This run uses the IHP SG13G2 PDK with a modified .lib file. The gates' delay, capacitance and power values were changed, so the results differ from those of the original IHP SG13G2. The other PDK files (.lef, .gds, wire RC) are unchanged.

File: src/rtl/buzzer_pkg.sv
// buzzer_pkg: shared state, source-id and priority definitions for the buzzer arbiter
package buzzer_pkg;
    typedef enum logic [2:0] {
        ST_IDLE, ST_CLICK, ST_OK, ST_FAIL_ON1, ST_FAIL_GAP, ST_FAIL_ON2, ST_ALARM
    } state_t;
    localparam logic [1:0] ID_NONE  = 2'd0;
    localparam logic [1:0] ID_CLICK = 2'd1;
    localparam logic [1:0] ID_OK    = 2'd2;
    localparam logic [1:0] ID_FAIL  = 2'd3;
    localparam logic [2:0] RANK_NONE  = 3'd0;
    localparam logic [2:0] RANK_CLICK = 3'd1;
    localparam logic [2:0] RANK_OK    = 3'd2;
    localparam logic [2:0] RANK_FAIL  = 3'd3;
    localparam logic [2:0] RANK_ALARM = 3'd4;
    function automatic logic [2:0] rank_of(input state_t s);
        return (s == ST_IDLE)  ? RANK_NONE :
               (s == ST_CLICK) ? RANK_CLICK :
               (s == ST_OK)    ? RANK_OK :
               (s == ST_ALARM) ? RANK_ALARM : RANK_FAIL;
    endfunction
    function automatic logic [1:0] id_of(input state_t s);
        return (s == ST_IDLE)  ? ID_NONE :
               (s == ST_CLICK) ? ID_CLICK :
               (s == ST_OK)    ? ID_OK : ID_FAIL;
    endfunction
endpackage

File: src/rtl/tone_gen.sv
// tone_gen: registered square-wave generator with restart and enable
// Ports: clk, rst (async, active-high), en (tone allowed, else wave=0 and count held at 0),
//        restart (wave=1, count=0), half (cycles per level), wave (registered output)
module tone_gen #(
    parameter int CW = 32
) (
    input  logic          clk,
    input  logic          rst,
    input  logic          en,
    input  logic          restart,
    input  logic [CW-1:0] half,
    output logic          wave
);
    logic [CW-1:0] r_cnt;
    logic          r_wave;
    always_ff @(posedge clk or posedge rst) begin
        if (rst) begin
            r_cnt  <= '0;
            r_wave <= 1'b0;
        end else if (restart) begin
            r_cnt  <= '0;
            r_wave <= 1'b1;
        end else if (!en) begin
            r_cnt  <= '0;
            r_wave <= 1'b0;
        end else if (r_cnt == half - 1'b1) begin
            r_cnt  <= '0;
            r_wave <= ~r_wave;
        end else begin
            r_cnt  <= r_cnt + 1'b1;
        end
    end
    assign wave = r_wave;
endmodule

File: src/rtl/buzzer_arbiter.sv
// buzzer_arbiter: priority arbiter driving the single piezo buzzer of the keypad lock
// Ports: clk, rst (async, active-high); req_click/req_ok/req_fail one-cycle request pulses;
//        lockout level (alarm while high); buzzer registered square wave; busy while sounding;
//        active_id (0 none, 1 click, 2 ok, 3 fail/alarm); done pulse when a timed sound ends
module buzzer_arbiter
    import buzzer_pkg::*;
#(
    parameter int          CW         = 32,
    parameter logic [CW-1:0] CLICK_HALF = 50000,
    parameter logic [CW-1:0] CLICK_DUR  = 10000000,
    parameter logic [CW-1:0] OK_HALF    = 25000,
    parameter logic [CW-1:0] OK_DUR     = 30000000,
    parameter logic [CW-1:0] FAIL_HALF  = 100000,
    parameter logic [CW-1:0] FAIL_SEG   = 5000000,
    parameter logic [CW-1:0] ALM_HALF_A = 40000,
    parameter logic [CW-1:0] ALM_HALF_B = 60000,
    parameter logic [CW-1:0] ALM_SWAP   = 12500000
) (
    input  logic       clk,
    input  logic       rst,
    input  logic       req_click,
    input  logic       req_ok,
    input  logic       req_fail,
    input  logic       lockout,
    output logic       buzzer,
    output logic       busy,
    output logic [1:0] active_id,
    output logic       done
);
    state_t        r_state, w_next;
    logic [CW-1:0] r_dur, r_swap, w_half, w_dur_lim;
    logic [1:0]    r_id;
    logic          r_done, r_alm_b, w_alm_b, w_restart, w_done, w_en;
    // Half-period and segment length follow the current state; a new sound restarts the tone anyway.
    assign w_half    = (r_state == ST_CLICK) ? CLICK_HALF :
                       (r_state == ST_OK)    ? OK_HALF :
                       (r_state == ST_ALARM) ? (r_alm_b ? ALM_HALF_B : ALM_HALF_A) : FAIL_HALF;
    assign w_dur_lim = (r_state == ST_CLICK) ? CLICK_DUR :
                       (r_state == ST_OK)    ? OK_DUR : FAIL_SEG;
    assign w_en      = !(w_next inside {ST_IDLE, ST_FAIL_GAP});
    always_comb begin
        w_next    = r_state;
        w_restart = 1'b0;
        w_done    = 1'b0;
        w_alm_b   = r_alm_b;
        if (r_state == ST_ALARM) begin
            if (!lockout) begin
                w_next = ST_IDLE;
            end else if (r_swap == ALM_SWAP - 1'b1) begin
                w_alm_b   = ~r_alm_b;
                w_restart = 1'b1;
            end
        end else if (lockout) begin
            w_next    = ST_ALARM;
            w_alm_b   = 1'b0;
            w_restart = 1'b1;
        end else if (req_fail) begin
            w_next    = ST_FAIL_ON1;
            w_restart = 1'b1;
        end else if (req_ok && rank_of(r_state) <= RANK_OK) begin
            w_next    = ST_OK;
            w_restart = 1'b1;
        end else if (req_click && rank_of(r_state) <= RANK_CLICK) begin
            w_next    = ST_CLICK;
            w_restart = 1'b1;
        end else if (r_state != ST_IDLE && r_dur == w_dur_lim - 1'b1) begin
            w_next    = (r_state == ST_FAIL_ON1) ? ST_FAIL_GAP :
                        (r_state == ST_FAIL_GAP) ? ST_FAIL_ON2 : ST_IDLE;
            w_restart = (r_state == ST_FAIL_GAP);
            w_done    = (w_next == ST_IDLE);
        end
    end
    always_ff @(posedge clk or posedge rst) begin
        if (rst) begin
            r_state <= ST_IDLE;
            r_id    <= ID_NONE;
            r_done  <= 1'b0;
            r_alm_b <= 1'b0;
            r_dur   <= '0;
            r_swap  <= '0;
        end else begin
            r_state <= w_next;
            r_id    <= id_of(w_next);
            r_done  <= w_done;
            r_alm_b <= w_alm_b;
            // Duration counts only while staying in the same timed state without a restart.
            r_dur   <= (w_next == r_state && !w_restart && !(w_next inside {ST_IDLE, ST_ALARM})) ? r_dur + 1'b1 : '0;
            r_swap  <= (w_next == ST_ALARM && !w_restart) ? r_swap + 1'b1 : '0;
        end
    end
    tone_gen #(.CW(CW)) u_tone (
        .clk    (clk),
        .rst    (rst),
        .en     (w_en),
        .restart(w_restart),
        .half   (w_half),
        .wave   (buzzer)
    );
    assign busy      = (r_state != ST_IDLE);
    assign active_id = r_id;
    assign done      = r_done;
endmodule

File: config.mk
export PLATFORM = ihp-sg13g2
export DESIGN_NAME = buzzer_arbiter
export DESIGN_NICKNAME = d
export VERILOG_FILES = /design/src/rtl/buzzer_pkg.sv /design/src/rtl/tone_gen.sv /design/src/rtl/buzzer_arbiter.sv
export SDC_FILE = /design/constraint.sdc
export NUM_CORES = 1
export LEC_CHECK = 0
export ABC_CLOCK_PERIOD_IN_PS = 2500
export BUFFER_PORTS_ARGS = -buffer_cell sg13g2_buf_2
export CORE_ASPECT_RATIO = 2
export CORE_MARGIN = 20
export CORE_UTILIZATION = 39
export DETAILED_ROUTE_END_ITERATION = 10
export GPL_TIMING_DRIVEN = 0
export LIB_FILES = /design/modified/sg13g2_stdcell_typ_1p20V_25C.lib
export PLACE_DENSITY = 0.55
export SYNTH_ARGS = -nofsm -noshare
export SYNTH_HDL_FRONTEND = slang
export SYNTH_HIERARCHICAL = 1
export SYNTH_SLANG_ARGS = --single-unit
File: constraint.sdc
create_clock -name clk -period 2.5 [get_ports clk]
set_input_delay 0.5 -clock clk [delete_from_list [all_inputs] [get_ports clk]]
set_output_delay 0.5 -clock clk [all_outputs]
set_load 0.02 [all_outputs]
File: ihp-sg13g2_excerpts/config.mk
# Excerpt of ihp-sg13g2/config.mk
# A value set with ?= is a default, which the design's own settings replace.
export DONT_USE_CELLS += \
sg13g2_lgcp_1 \
sg13g2_sighold \
sg13g2_slgcp_1 \
sg13g2_dfrbp_2
export MIN_ROUTING_LAYER    ?= Metal2
export MAX_ROUTING_LAYER    ?= Metal5
File: ihp-sg13g2_excerpts/tech.lef
# Excerpt of ihp-sg13g2/lef/sg13g2_tech.lef
LAYER Metal2
  TYPE ROUTING ;
  DIRECTION VERTICAL ;
  PITCH 0.48 ;
  WIDTH 0.20 ;
END Metal2
LAYER Metal3
  TYPE ROUTING ;
  DIRECTION HORIZONTAL ;
  PITCH 0.42 ;
  WIDTH 0.20 ;
END Metal3
LAYER Metal4
  TYPE ROUTING ;
  DIRECTION VERTICAL ;
  PITCH 0.48 ;
  WIDTH 0.20 ;
END Metal4
LAYER Metal5
  TYPE ROUTING ;
  DIRECTION HORIZONTAL ;
  PITCH 0.42 ;
  WIDTH 0.20 ;
END Metal5
# Excerpt of ihp-sg13g2/lef/sg13g2_stdcell.lef
SITE CoreSite
  CLASS CORE ;
  SIZE 0.48 BY 3.78 ;
END CoreSite
File: ihp-sg13g2_excerpts/setRC.tcl
# Excerpt of ihp-sg13g2/setRC.tcl
# kohm/um and pF/um, for estimates until the routed wires are extracted.
set_layer_rc -layer Metal2 -resistance 2.53519E-03 -capacitance 1.69121E-04
set_layer_rc -layer Metal3 -resistance 1.54329E-03 -capacitance 1.82832E-04
set_layer_rc -layer Metal4 -resistance 6.31424E-04 -capacitance 1.66454E-04
set_layer_rc -layer Metal5 -resistance 6.84051E-04 -capacitance 8.57431E-05
set_wire_rc -signal -resistance 2.07259E-03 -capacitance 1.73072E-04
set_wire_rc -clock -resistance 2.48603E-03 -capacitance 1.44812E-04
File: ihp-sg13g2_excerpts/modified/cells.lib
/* Modified .lib (not the original IHP SG13G2 values) */
/* Excerpt of the modified library that the flow read. Cells: for some kinds of gate, the type with
   the most instances after synthesis of the first run. It also covers part of the worst setup path
   after layout of the first run. Some of that path's arcs have their delay table, with only the
   index points near the path's slews and loads. Of an arc's conditions, only those that set its
   delay on the path are kept. Further tables are examples, with their first few index points only.
   Other cells, attributes and tables are omitted. */
/* /design/modified/sg13g2_stdcell_typ_1p20V_25C.lib (modified) */
library (sg13g2_stdcell_typ_1p20V_25C) {
  delay_model : table_lookup;
  capacitive_load_unit (1,pf);
  leakage_power_unit : "1pW";
  time_unit : "1ns";
  voltage_unit : "1V";
  input_threshold_pct_fall : 50;
  input_threshold_pct_rise : 50;
  nom_voltage : 1.2;
  output_threshold_pct_fall : 50;
  output_threshold_pct_rise : 50;
  slew_lower_threshold_pct_fall : 20;
  slew_lower_threshold_pct_rise : 20;
  slew_upper_threshold_pct_fall : 80;
  slew_upper_threshold_pct_rise : 80;
  power_lut_template (POWER_7x7ds1) {
    variable_1 : input_transition_time;
    variable_2 : total_output_net_capacitance;
  }
  lu_table_template (TIMING_DELAY_7x7ds1) {
    variable_1 : input_net_transition;
    variable_2 : total_output_net_capacitance;
  }
  power_lut_template (passive_POWER_7x1ds1) {
    variable_1 : input_transition_time;
  }
  cell (sg13g2_a21oi_1) {
    area : 9.072;
    cell_leakage_power : 65.2519;
    pin (Y) {
      direction : "output";
      function : "!((A1*A2)+B1)";
    }
    pin (A1) {
      direction : "input";
      capacitance : 0.00280295;
    }
    pin (A2) {
      direction : "input";
      capacitance : 0.00283603;
    }
    pin (B1) {
      direction : "input";
      capacitance : 0.00267681;
    }
  }
  cell (sg13g2_a221oi_1) {
    area : 14.5152;
    pin (Y) {
      direction : "output";
      function : "!((A1*A2)+(B1*B2)+C1)";
      timing () {
        related_pin : "A2";
        timing_sense : negative_unate;
        timing_type : combinational;
        when : "(A1 * B1 * !B2 * !C1)";
        cell_rise (TIMING_DELAY_7x7ds1) {
          index_1 ("0.0186, 0.0966, 0.174");
          index_2 ("0.001, 0.0234");
          values ( \
            "0.0688002, 0.184602", \
            "0.086355, 0.202886", \
            "0.098281, 0.216469" \
          );
        }
      }
    }
    pin (A1) {
      direction : "input";
      capacitance : 0.00275889;
    }
    pin (A2) {
      direction : "input";
      capacitance : 0.0027923;
    }
    pin (B1) {
      direction : "input";
      capacitance : 0.00271981;
    }
    pin (B2) {
      direction : "input";
      capacitance : 0.00280915;
    }
    pin (C1) {
      direction : "input";
      capacitance : 0.00265599;
    }
  }
  cell (sg13g2_and4_1) {
    area : 14.5152;
    cell_leakage_power : 63.8018;
    pin (X) {
      direction : "output";
      function : "(A*B*C*D)";
      timing () {
        related_pin : "D";
        timing_sense : positive_unate;
        timing_type : combinational;
        cell_rise (TIMING_DELAY_7x7ds1) {
          index_1 ("0.0966, 0.174");
          index_2 ("0.001, 0.0234, 0.039");
          values ( \
            "0.144152, 0.215729, 0.254773", \
            "0.161806, 0.234283, 0.273317" \
          );
        }
      }
    }
    pin (A) {
      direction : "input";
      capacitance : 0.00239347;
    }
    pin (B) {
      direction : "input";
      capacitance : 0.00252075;
    }
    pin (C) {
      direction : "input";
      capacitance : 0.0025161;
    }
    pin (D) {
      direction : "input";
      capacitance : 0.00252414;
    }
  }
  cell (sg13g2_buf_1) {
    area : 7.2576;
    cell_leakage_power : 52.9522;
    pin (X) {
      direction : "output";
      function : "A";
      timing () {
        related_pin : "A";
        timing_sense : positive_unate;
        timing_type : combinational;
        cell_fall (TIMING_DELAY_7x7ds1) {
          index_1 ("0.0186, 0.0966, 0.174");
          index_2 ("0.001, 0.0234");
          values ( \
            "0.0537523, 0.110049", \
            "0.0871909, 0.144979", \
            "0.107529, 0.166733" \
          );
        }
      }
    }
    pin (A) {
      direction : "input";
      capacitance : 0.00237656;
    }
  }
  cell (sg13g2_dfrbpq_1) {
    area : 48.9888;
    cell_leakage_power : 326.73;
    pin (Q) {
      direction : "output";
      function : "IQ";
      timing () {
        related_pin : "CLK";
        timing_sense : non_unate;
        timing_type : rising_edge;
        cell_fall (TIMING_DELAY_7x7ds1) {
          index_1 ("0.0186, 0.0966");
          index_2 ("0.001, 0.0234, 0.039");
          values ( \
            "0.146571, 0.198662, 0.231544", \
            "0.182299, 0.23451, 0.267523" \
          );
        }
      }
    }
    pin (CLK) {
      direction : "input";
      capacitance : 0.00232653;
      internal_power () {
        rise_power (passive_POWER_7x1ds1) {
          index_1 ("0.0186, 0.0966");
          values ( \
            "0.0107154, 0.0103407" \
          );
        }
      }
    }
    pin (D) {
      direction : "input";
      capacitance : 0.00119248;
    }
    pin (RESET_B) {
      direction : "input";
      capacitance : 0.00427279;
    }
    ff (IQ,IQN) {
      clear : "RESET_B'";
      clocked_on : "CLK";
      next_state : "D";
    }
  }
  cell (sg13g2_inv_1) {
    area : 5.4432;
    cell_leakage_power : 27.7214;
    pin (Y) {
      direction : "output";
      function : "!(A)";
      timing () {
        related_pin : "A";
        timing_sense : negative_unate;
        timing_type : combinational;
        cell_rise (TIMING_DELAY_7x7ds1) {
          index_1 ("0.0186, 0.0966, 0.174");
          index_2 ("0.001, 0.0234, 0.039");
          values ( \
            "0.0213873, 0.0882928, 0.133262", \
            "0.0414267, 0.132474, 0.179236", \
            "0.0514377, 0.167471, 0.219686" \
          );
        }
      }
    }
    pin (A) {
      direction : "input";
      capacitance : 0.00255203;
    }
  }
  cell (sg13g2_mux2_1) {
    area : 18.144;
    cell_leakage_power : 184.754;
    pin (X) {
      direction : "output";
      function : "(!S*A0)+(S*A1)";
      timing () {
        related_pin : "A0";
        timing_sense : positive_unate;
        timing_type : combinational;
        cell_rise (TIMING_DELAY_7x7ds1) {
          index_1 ("0.0186, 0.0966, 0.174");
          index_2 ("0.001, 0.0234");
          values ( \
            "0.0505456, 0.0957274", \
            "0.0732667, 0.118661", \
            "0.0887282, 0.134694" \
          );
        }
      }
    }
    pin (A0) {
      direction : "input";
      capacitance : 0.00269713;
    }
    pin (A1) {
      direction : "input";
      capacitance : 0.00279807;
    }
    pin (S) {
      direction : "input";
      capacitance : 0.0048988;
    }
  }
  cell (sg13g2_nand2_1) {
    area : 7.2576;
    cell_leakage_power : 61.7467;
    pin (Y) {
      direction : "output";
      function : "!(A*B)";
    }
    pin (A) {
      direction : "input";
      capacitance : 0.00268391;
    }
    pin (B) {
      direction : "input";
      capacitance : 0.00276965;
    }
  }
  cell (sg13g2_nand4_1) {
    area : 10.8864;
    pin (Y) {
      direction : "output";
      function : "!(A*B*C*D)";
      timing () {
        related_pin : "A";
        timing_sense : negative_unate;
        timing_type : combinational;
        cell_fall (TIMING_DELAY_7x7ds1) {
          index_1 ("0.0186, 0.0966, 0.174");
          index_2 ("0.001, 0.0234");
          values ( \
            "0.0537137, 0.222037", \
            "0.0782868, 0.253331", \
            "0.0956008, 0.28458" \
          );
        }
      }
    }
    pin (A) {
      direction : "input";
      capacitance : 0.00267006;
    }
    pin (B) {
      direction : "input";
      capacitance : 0.00279962;
    }
    pin (C) {
      direction : "input";
      capacitance : 0.00281704;
    }
    pin (D) {
      direction : "input";
      capacitance : 0.00278939;
    }
  }
  cell (sg13g2_nor2_1) {
    area : 7.2576;
    cell_leakage_power : 62.1926;
    pin (Y) {
      direction : "output";
      function : "!(A+B)";
      timing () {
        related_pin : "B";
        timing_sense : negative_unate;
        timing_type : combinational;
        cell_fall (TIMING_DELAY_7x7ds1) {
          index_1 ("0.0966, 0.174");
          index_2 ("0.001, 0.0234");
          values ( \
            "0.0289417, 0.0802533", \
            "0.0365442, 0.103285" \
          );
        }
      }
      internal_power () {
        related_pin : "B";
        rise_power (POWER_7x7ds1) {
          index_1 ("0.0186, 0.0966, 0.174");
          index_2 ("0.001, 0.0234");
          values ( \
            "0.00210409, 0.00249764", \
            "0.00202551, 0.00225905", \
            "0.00217066, 0.00223821" \
          );
        }
      }
    }
    pin (A) {
      direction : "input";
      capacitance : 0.00282783;
    }
    pin (B) {
      direction : "input";
      capacitance : 0.00271473;
    }
  }
  cell (sg13g2_o21ai_1) {
    area : 9.072;
    cell_leakage_power : 64.5864;
    pin (Y) {
      direction : "output";
      function : "!((A1+A2)*B1)";
      timing () {
        related_pin : "A2";
        timing_sense : negative_unate;
        timing_type : combinational;
        cell_rise (TIMING_DELAY_7x7ds1) {
          index_1 ("0.0186, 0.0966, 0.174");
          index_2 ("0.001, 0.0234");
          values ( \
            "0.0339206, 0.125491", \
            "0.0509805, 0.146155", \
            "0.0629544, 0.166341" \
          );
        }
      }
    }
    pin (A1) {
      direction : "input";
      capacitance : 0.0034727;
    }
    pin (A2) {
      direction : "input";
      capacitance : 0.00344082;
    }
    pin (B1) {
      direction : "input";
      capacitance : 0.00330592;
    }
  }
  cell (sg13g2_or2_1) {
    area : 9.072;
    cell_leakage_power : 47.1069;
    pin (X) {
      direction : "output";
      function : "(A+B)";
    }
    pin (A) {
      direction : "input";
      capacitance : 0.00261688;
    }
    pin (B) {
      direction : "input";
      capacitance : 0.00243495;
    }
  }
  cell (sg13g2_or3_1) {
    area : 12.7008;
    pin (X) {
      direction : "output";
      function : "(A+B+C)";
      timing () {
        related_pin : "C";
        timing_sense : positive_unate;
        timing_type : combinational;
        cell_fall (TIMING_DELAY_7x7ds1) {
          index_1 ("0.0966, 0.174");
          index_2 ("0.001, 0.0234, 0.039");
          values ( \
            "0.0819569, 0.125672, 0.147773", \
            "0.0953317, 0.139805, 0.16218" \
          );
        }
      }
    }
    pin (A) {
      direction : "input";
      capacitance : 0.00274988;
    }
    pin (B) {
      direction : "input";
      capacitance : 0.00267929;
    }
    pin (C) {
      direction : "input";
      capacitance : 0.00254726;
    }
  }
  cell (sg13g2_tielo) {
    area : 7.2576;
    cell_leakage_power : 43.9645;
    pin (L_LO) {
      direction : "output";
      function : "0";
    }
  }
  cell (sg13g2_xor2_1) {
    area : 14.5152;
    cell_leakage_power : 107.194;
    pin (X) {
      direction : "output";
      function : "(A^B)";
      timing () {
        related_pin : "A";
        timing_sense : non_unate;
        timing_type : combinational;
        cell_rise (TIMING_DELAY_7x7ds1) {
          index_1 ("0.0186, 0.0966, 0.174");
          index_2 ("0.001, 0.0234");
          values ( \
            "0.04933, 0.16016", \
            "0.0733653, 0.187964", \
            "0.088074, 0.211369" \
          );
        }
      }
      internal_power () {
        related_pin : "B";
        rise_power (POWER_7x7ds1) {
          index_1 ("0.0186, 0.0966, 0.174");
          index_2 ("0.001, 0.0234, 0.039");
          values ( \
            "0.00638253, 0.00600645, 0.00581203", \
            "0.00575661, 0.00570675, 0.00558112", \
            "0.00561681, 0.00563583, 0.00554364" \
          );
        }
      }
    }
    pin (A) {
      direction : "input";
      capacitance : 0.00597508;
    }
    pin (B) {
      direction : "input";
      capacitance : 0.00534103;
    }
  }
}
The following results are with the modified .lib, not the original.
### Cells and area after synthesis of the first run, for the excerpt's cell types

Instances and area
* nor2_1: number 122, area 885.4 µm²
* dfrbpq_1: number 104, area 5094.8 µm²
* xor2_1: number 69, area 1001.5 µm²
* nand2_1: number 52, area 377.4 µm²
* nand4_1: number 37, area 402.8 µm²
* inv_1: number 28, area 152.4 µm²
* a21oi_1: number 23, area 208.7 µm²
* and4_1: number 16, area 232.2 µm²
* o21ai_1: number 14, area 127.0 µm²
* mux2_1: number 12, area 217.7 µm²
* buf_1: number 8, area 58.1 µm²
* or2_1: number 7, area 63.5 µm²
* a221oi_1: number 6, area 87.1 µm²
* or3_1: number 5, area 63.5 µm²
* tielo: number 1, area 7.3 µm²
* other types (21): number 233, area 2743.2 µm²
* total: number 737, area 11722.7 µm²

### Worst setup path after layout of the first run, arc by arc

Loads are pin plus wire capacitance. Wire resistance can move a delay away from a plain table lookup.

* path type: register to register
* clock arrival at the launching flip-flop: 0.3168 ns

Arcs
* dfrbpq_1: pins CLK -> Q, edge in and out rise -> fall, input wire delay 0.0000 ns, input slew 0.0310 ns, load 0.0190 pF, arc delay 0.1940 ns
* buf_1: pins A -> X, edge in and out fall -> fall, input wire delay 0.0004 ns, input slew 0.0629 ns, load 0.0120 pF, arc delay 0.1008 ns
* buf_4: pins A -> X, edge in and out fall -> fall, input wire delay 0.0001 ns, input slew 0.0475 ns, load 0.0334 pF, arc delay 0.1007 ns
* nor2b_2: pins A -> Y, edge in and out fall -> rise, input wire delay 0.0002 ns, input slew 0.0404 ns, load 0.0206 pF, arc delay 0.0646 ns
* nand2_2: pins B -> Y, edge in and out rise -> fall, input wire delay 0.0001 ns, input slew 0.0679 ns, load 0.0262 pF, arc delay 0.1013 ns
* nor2_2: pins B -> Y, edge in and out fall -> rise, input wire delay 0.0002 ns, input slew 0.0877 ns, load 0.0374 pF, arc delay 0.1141 ns
* nor2_1: pins B -> Y, edge in and out rise -> fall, input wire delay 0.0012 ns, input slew 0.1139 ns, load 0.0231 pF, arc delay 0.0845 ns
* nor4_2: pins C -> Y, edge in and out fall -> rise, input wire delay 0.0002 ns, input slew 0.0625 ns, load 0.0162 pF, arc delay 0.1316 ns
* buf_1: pins A -> X, edge in and out rise -> rise, input wire delay 0.0002 ns, input slew 0.1281 ns, load 0.0109 pF, arc delay 0.1232 ns
* nand4_1: pins A -> Y, edge in and out rise -> fall, input wire delay 0.0001 ns, input slew 0.0563 ns, load 0.0122 pF, arc delay 0.1512 ns
* or3_1: pins C -> X, edge in and out fall -> fall, input wire delay 0.0000 ns, input slew 0.1556 ns, load 0.0058 pF, arc delay 0.1016 ns
* a221oi_1: pins A2 -> Y, edge in and out fall -> rise, input wire delay 0.0001 ns, input slew 0.0252 ns, load 0.0079 pF, arc delay 0.1059 ns
* and4_1: pins D -> X, edge in and out rise -> rise, input wire delay 0.0001 ns, input slew 0.0966 ns, load 0.0039 pF, arc delay 0.1534 ns
* nand4_1: pins C -> Y, edge in and out rise -> fall, input wire delay 0.0000 ns, input slew 0.0358 ns, load 0.0135 pF, arc delay 0.1732 ns
* o21ai_1: pins A2 -> Y, edge in and out fall -> rise, input wire delay 0.0003 ns, input slew 0.1700 ns, load 0.0108 pF, arc delay 0.1074 ns
* buf_8: pins A -> X, edge in and out rise -> rise, input wire delay 0.0001 ns, input slew 0.0890 ns, load 0.0598 pF, arc delay 0.1148 ns
* buf_8: pins A -> X, edge in and out rise -> rise, input wire delay 0.0023 ns, input slew 0.0450 ns, load 0.0206 pF, arc delay 0.0778 ns
* buf_2: pins A -> X, edge in and out rise -> rise, input wire delay 0.0001 ns, input slew 0.0251 ns, load 0.0372 pF, arc delay 0.1167 ns
* nor2_1: pins A -> Y, edge in and out rise -> fall, input wire delay 0.0003 ns, input slew 0.0861 ns, load 0.0033 pF, arc delay 0.0369 ns

* data arrival time: 2.4765 ns
* required time: 2.7089 ns
* path slack: 0.2324 ns

The following results are with the modified .lib, not the original.
==> results of run 1 <==
## registers in the layout, indices dropped and copies added, names as in the netlist
name and flops:
active_id 2, done 1, u_tone/r_cnt 32, r_alm_b 1, u_tone/wave 1, r_swap 32
r_state 3, r_dur 32
## routing by layer
layer / share of wire / vias to the layer above
Metal1: - / 2842
Metal4: 0.052 / 0
Metal2: 0.64 / 2375
Metal5: 0 / -
Metal3: 0.31 / 144
## report_power, final
part | internal (mW) | total [mW] | switching (mW)
Clock | 0.528 | 1.01 | 0.478
Sequential | 2.21 | 2.24 | 0.0207
Combinational | 0.121 | 0.372 | 0.251
## how the worst min path moves through the flow
stage                    from         to  slack, ns
floorplan           r_swap[0]  r_swap[0]       0.25
global placement    r_swap[0]  r_swap[0]       0.26
detailed placement  r_swap[0]  r_swap[0]       0.26
CTS                 r_swap[0]  r_swap[0]       0.27
global route        r_swap[0]  r_swap[0]       0.29
finish              r_swap[0]  r_swap[0]       0.28
## critical path: stages (launching register included)
cell	delay, ns
sg13g2_dfrbpq_1	0.19
sg13g2_buf_1	0.10
sg13g2_buf_4	0.10
sg13g2_nor2b_2	0.06
sg13g2_nand2_2	0.10
sg13g2_nor2_2	0.11
sg13g2_nor2_1	0.08
sg13g2_nor4_2	0.13
sg13g2_buf_1	0.12
sg13g2_nand4_1	0.15
sg13g2_or3_1	0.10
sg13g2_a221oi_1	0.11
sg13g2_and4_1	0.15
sg13g2_nand4_1	0.17
sg13g2_o21ai_1	0.11
sg13g2_buf_8	0.11
sg13g2_buf_8	0.08
sg13g2_buf_2	0.12
sg13g2_nor2_1	0.04
## kinds of logic after synthesis
| kind of cell | synth area share |
|---|---|
| flip-flops | 0.435 |
| other | 0.000619 |
| buffers and inverters | 0.0368 |
| AND/OR/NAND/NOR | 0.321 |
| AO/OA/AOI/OAI | 0.0430 |
| XOR/XNOR | 0.145 |
| multiplexers | 0.0186 |
## metrics by stage
stage	std cells	area (um2)	power (mW)
floorplan	807	12200	2.50
global placement	817	12300	2.59
detailed placement	852	12600	2.61
CTS	880	13400	3.64
global route	882	13500	3.76
finish	882	13500	3.61
## layout make-up
| type | instances | share of cell area |
|---|---|---|
| multi-input combinational | 583 | 0.460 |
| timing repair buffer | 50 | 0.0302 |
| inverter | 28 | 0.0120 |
| buffer | 21 | 0.0214 |
| tie | 71 | 0.0382 |
| sequential | 104 | 0.378 |
| clock buffer | 25 | 0.0599 |
## cell usage in the layout, fill, tap and decap left out, drive strengths merged, types with 15 or more instances in the layout
master	Yosys	final
nand2b	21	21
inv	28	28
dfrbpq	104	104
nor4	26	26
tielo	1	71
and2	15	15
nand3	32	32
nor3	24	24
nor2	129	129
buf	21	96
nand2	52	52
nand4	37	37
xor2	69	69
a21oi	23	23
xnor2	48	48
and4	21	21
## Yosys cell counts (all sizes together), types with 14 or more instances
master	number
and2	15
o21ai	14
nand4	37
nand3	32
nor3	24
nand2b	21
xor2	69
inv	28
a21oi	23
buf	21
xnor2	48
nand2	52
nor4	26
nor2	129
dfrbpq	104
and4	21
nor2b	14
## what timing repair did
action	CTS	global route
setup buffers	3	2
pin swaps	2	5
hold buffers	0	0
endpoints found under the setup margin	32	30
cloned	0	0
gates resized for setup	8	9
==> results list, run 1 <==
* Post-route clock skew: between 0.007 and 0.008 ns
- First-pass GRT wire length: about 35 mm
- From bottom edge to top edge, the die measures between 200 and 300 um.
- For the final routed database, the setup TNS stands at 0 ns.
- Final Wtd Congestion: between 0.4 and 0.5
- The repair_antennas step left the layout with diodes totalling 0.
- The critical path starts at r_state[0].
- STA classifies the critical path startpoint as a register.
* Overall routed net length: ~22 mm
- Area Overhead vs Synth: 15.0%
- Routed wl Metal4: approximately 1.1 mm
* Netlist area before placement: ~12000 um2
* Sequential area share after synthesis: 0.435
- Ratio of routed vias to standard cells: between 6 and 7
- The flow ran to the end, but the final reports show violations.
- Register-to-register setup slack: around 0.23 ns
- For this design the top-level I/O count stands at 11.
* I/O Buffers: 10
* Max-fanout violation count: 1
- The sequential cells in the finished layout cover a total of slightly above 5000 um2.
- Setup repair after global routing missed its margin: no
* Type of the worst min-delay path: reg -> reg
- Arrival time of the worst setup path: approximately 2.5 ns
- CP required: about 2.7 ns
- Dividing the detail-routed wire length by the instance count gives between 20 and 25 um.
- Flip-flop cell with the highest count after synthesis: sg13g2_dfrbpq_1
- Headroom to the max-slew limit came out at 0.840.
* DRC violation total after the first TritonRoute iteration: 261
* Post-Route Utilization: 0.455
* Largest buffer count on any clock path: 2
- In the global route stage, Metal3 resource usage came out at 0.0753.
- Metal2 usage: 0.203
- Entering global routing, the biggest net connects 17 pins.
- Number of register bits inferred by synthesis: around 100
- Peak-usage layer in the global routing report: Metal2
- The HPWL after detailed placement is ~17 mm.
- R2R Path End: u_tone/r_cnt[3]
- The multi-input combinational cells in the finished layout cover a total of roughly 6200 um2.
- Counting instances, the worst hold path has a depth of 1.
- Detailed-routing wirelength on Metal2: 14.0 mm
- The initial antenna violation count was 0.
- Clock transition at the register clock pins on the worst setup and hold paths after CTS: ~0.03 ns
* Most area-consuming cells after synthesis: sg13g2_dfrbpq_1 43%, sg13g2_xor2_1 8.5%, sg13g2_nor2_1 7.6%, sg13g2_xnor2_1 5.9%, sg13g2_nand4_1 3.4%
- The final reports fail on max-fanout violations.
- Final #Nets: 882
* Vias in the first global route: roughly 5300
- By startpoint and endpoint, the worst setup path is classified as reg -> reg.
- After synthesis, the netlist uses 36 different library cells.
- The worst register-to-register path begins at r_state[0].
- Clock latency on the worst-skew pair: 0.32 ns
- Final worst path period share: 0.907
- The smallest clock period supported by the final layout is computed as 2.27 ns.
* Number of hold violations in the final report: 0
- In this run the power density over the cells is around 270 nW/um2.
- In the global route stage, Metal4 resource usage came out at 0.00605.
* Floorplan row count: 64
- Highest ir drop seen on vdd: 3480 uV
- Pleak: slightly below 800 nW
* CTS sink cnt: 104
- DRT Pass-1 Iters: 5
- Final routed DRC violation total: 0
* Reg2Reg Depth: 18
- Of the post-synthesis cell area, the dominant cell type holds 0.435.
- Clock tree root buffer cell: sg13g2_buf_8
* Tapcells inserted: 0
- Setup violations remaining at the end of the flow were counted as 0.
- Max-cap viol count: 0
* Total congestion overflow: 0
* Average cell area after synthesis: approximately 16 um2
- The worst setup path is captured at a register.
- Number of inserted filler cells in the final layout: roughly 1800
- Horizontal die dimension: approximately 160 um
- Total vias in the final route: between 5000 and 6000
- Minimum setup slack in the final design: around 0.23 ns
- In the final layout, the share of cells above drive strength 1 is 0.0839.
- Of all cell types, the one taking the most synthesized area is sg13g2_dfrbpq_1.
- Following the worst setup path forward leads to its endpoint at u_tone/r_cnt[3].
- Transition time at the pin with the least slew margin: between 0.4 and 0.5 ns
* Depth of the CTS H-tree: 4
- In this run the worst path has a maximum fanout of 8.
* Worst hold slack across all endpoints: between 0.2 and 0.3 ns
- Max Freq: between 400 and 500 MHz
- Post-Syn Instances: around 740
- Detail Route Metal3 WL: 6.79 mm
- Before CTS, the worst setup slack after placement is -0.292 ns.
- Yosys printed 4 warnings.
- The detail route stage leaves a number of antenna-violating nets equal to 0.
- Placeable Area: 29600 um2
- In the global route stage, overall resource usage came out at 0.0671.
* Die outline area: 46400 um2
- CTS tree: built
* Starting density of the core: 0.396
- The count of pins over their slew limit came to 0.
- Counting the buffers created by CTS gives 17.
Note: power is estimated with default switching activity, not from simulation.
==> inputs of run 2 (changes only) <==
--- a/config.mk
+++ b/config.mk
@@ -14,6 +14,7 @@
 export GPL_TIMING_DRIVEN = 0
 export LIB_FILES = /design/modified/sg13g2_stdcell_typ_1p20V_25C.lib
 export PLACE_DENSITY = 0.55
+export RECOVER_POWER = 100
 export SYNTH_ARGS = -nofsm -noshare
 export SYNTH_HDL_FRONTEND = slang
 export SYNTH_HIERARCHICAL = 1
The following results are with the modified .lib, not the original.
==> run 2 against run 1 <==
- the run still ends with max-fanout violations unresolved
- die area did not move
- via count grew 0.21%
- combinational power about the same
- maximum frequency is 0.88% higher
- largest power group unchanged
- largest cell class unchanged
- clock-buffer cell count unchanged
- non-clock buffer count stayed put
- sequential power is essentially flat
- global-route usage is the same
==> results list, run 2 (synthesis gave the netlist of run 1 again) <==
* Die outline area: roughly 46000 um2
* Antenna Cells: 0
* Violated checks: max-fanout violations
* Total negative setup slack: 0 ns
- Vias in the first global route: approximately 5300
- Across the run, the number of max-cap violations was 0.
- The total overflow left after global routing is 0.
- In this run, post-CTS hold repair placed 0 buffers.
- CTS sink cnt: ~100
- For this run, the top clock speed supported by timing is 445 MHz.
- Largest registers: r_dur (32), r_swap (32), u_tone/r_cnt (32)
- Placeable Area: about 30000 um2
* GRT Resource Usage Total: 0.0671
* Commonest cells after routing, fill and taps aside: 125 x sg13g2_nor2_1, 104 x sg13g2_dfrbpq_1, 71 x sg13g2_tielo
* Arrival time of the worst setup path: between 2 and 2.5 ns
- Clock tree root buffer cell: sg13g2_buf_8
- The worst setup path is of the reg -> reg kind.
* Highest ir drop seen on vdd: about 3500 uV
* DRC violation total after the first TritonRoute iteration: around 280
* Post-Layout Cell Count: roughly 880
- Metal2 is the most crowded layer.
- The number of max-fanout violations in the final report came to 1.
- Category of the worst setup path launch point: register
- The final layout contains 882 nets.
- Count of nets left with antenna violations after detail routing: 0
- Pleak: between 700 and 800 nW
- After clock tree synthesis, the clock-pin slew on the worst setup and hold paths is about 0.03 ns.
- CP max FO: 8
- Ratio of routed vias to standard cells: 6.09
* Average detailed-routed wire length per instance: approximately 25 um
* Die Height: approximately 290 um
- After detailed routing, the wire length on Metal2 is between 10 and 15 mm.
- Number of antenna violations at the first check in global routing: 0
* Largest buffer count on any clock path: 2
- The die is about 160 um wide.
- After detailed routing, the Metal3 layer carries approximately 6.8 mm of wire.
* Setup repair after global routing missed its margin: no
* Dpl cells: roughly 850
- The first global-routing pass estimated 34.8 mm of wire.
- Clock buffer count from CTS: 17
- Number of hold violations in the final report: 0
- Post-route clock skew: just under 0.009 ns
* Type of the worst min-delay path: reg -> reg
- Dividing total power by cell area gives a power density of roughly 270 nW/um2.
- Tapcells inserted: 0
- Wires add up to ~22 mm.
* Count of final max-slew check failures: 0
- Row generation in the floorplan step produced 64 rows.
- The congestion estimate from routability-driven global placement came to ~0.48.
- The initial utilization of the core area, before any placement, comes to 0.396.
- The worst setup path is captured at a register.
* Design area: about 13000 um2
- For this run, global-route usage on Metal3 was measured as 0.0753.
- Summed over all nets, wire length on Metal4 after detailed routing comes to ~1.3 mm.
* Final routed DRC violation total: 0
- Total vias in the final route: approximately 5400
* Shortest period the worst path allows: approximately 2.2 ns
- CP required: 2.71 ns
- Of the available clock period, the critical path in the final layout requires 0.899.
* CTS tree: built
- Depth of the CTS H-tree: 4
- The count of buffers added on input and output ports is 10.
- Transition time at the pin with the least slew margin: ~0.41 ns
- Setup violations remaining at the end of the flow were counted as 0.
- Largest net degree at the start of global routing: 17
- Of the cells placed in the final design, the portion with a size suffix greater than 1 is 0.0646.
- The pre-antenna-repair detailed-routing pass consisted of 4 iterations.
- The worst pin sits at a relative slew slack of 0.838.
- Most common cell after layout, fill and taps aside: sg13g2_nor2_1
- Result of the run: finished with violations
* Metal4 capacity usage during global routing: 0.00605
- Clock latency on the worst-skew pair, taken at its later pin, is about 0.32 ns.
- After detailed placement, the total cell area comes to ~13000 um2.
- During I/O placement, the number of pins put on the boundary was 11.
- Once detailed placement completed, the half-perimeter wirelength came to ~17 mm.
- From synthesis to final layout, the design area changed by 14.4%.
* Metal2 usage: 0.203
-- run 2: power by group --
group | switching, mW | internal [mW]
logic | 0.249 | 0.119
registers | 0.0207 | 2.21
clock network | 0.477 | 0.528
-- run 2: layer usage --
metal	vias up	share of wire
Metal1	2842	-
Metal5	-	0
Metal2	2370	0.63
Metal4	0	0.057
Metal3	160	0.31
-- run 2: worst max-delay path, stage by stage (launching register included) --
cell and delay [ns]:
sg13g2_dfrbpq_1 0.19, sg13g2_buf_1 0.10, sg13g2_buf_4 0.10, sg13g2_nor2b_2 0.06, sg13g2_nand2_2 0.10, sg13g2_nor2_2 0.11, sg13g2_nor2_1 0.08, sg13g2_nor4_2 0.13
sg13g2_buf_1 0.12, sg13g2_nand4_1 0.15, sg13g2_or3_1 0.10, sg13g2_a221oi_1 0.11, sg13g2_and4_1 0.15, sg13g2_nand4_1 0.16, sg13g2_o21ai_1 0.10, sg13g2_buf_8 0.11
sg13g2_buf_8 0.08, sg13g2_buf_2 0.12, sg13g2_nor2_1 0.04
-- run 2: layout make-up --
| type | count | area, um2 |
|---|---|---|
| plain buffers | 21 | 252 |
| clock buffers | 25 | 807 |
| fillers | 1825 | 16200 |
| inverters | 28 | 161 |
| multi-input cells | 583 | 6190 |
| flip-flops and latches | 104 | 5090 |
| tie cells | 71 | 515 |
| repair buffers | 50 | 396 |
-- run 2: per-stage QoR --
stage	hold WS [ns]	total power, mW	util	setup slack (ns)
final	0.278	3.61	0.453	0.252
after global routing	0.290	3.75	0.453	0.00835
after CTS	0.273	3.64	0.453	0.0244
after detailed placement	0.264	2.61	0.425	-0.292
after global placement	0.261	2.59	0.416	0.114
after floorplan	0.246	2.50	-	0.657
-- run 2: repair_timing --
item / CTS / global route
endpoints found under the hold margin: 0 / 0
gates resized for setup: 8 / 9
gates cloned: 0 / 0
endpoints found under the setup margin: 32 / 30
setup buffers: 3 / 2
pin swaps: 2 / 5
-- run 2: final timing paths --
path,startpoint,endpoint,slack (ns),cells after the start
hold reg to reg,r_swap[0],r_swap[0],0.28,1
setup / recovery,r_state[0],u_tone/r_cnt[3],0.25,18
min in group asynchronous,rst,u_tone/r_cnt[28],0.60,3
max in group asynchronous,rst,r_dur[31],1.32,5
setup reg to reg,r_state[0],u_tone/r_cnt[3],0.25,18
hold / removal,r_swap[0],r_swap[0],0.28,1
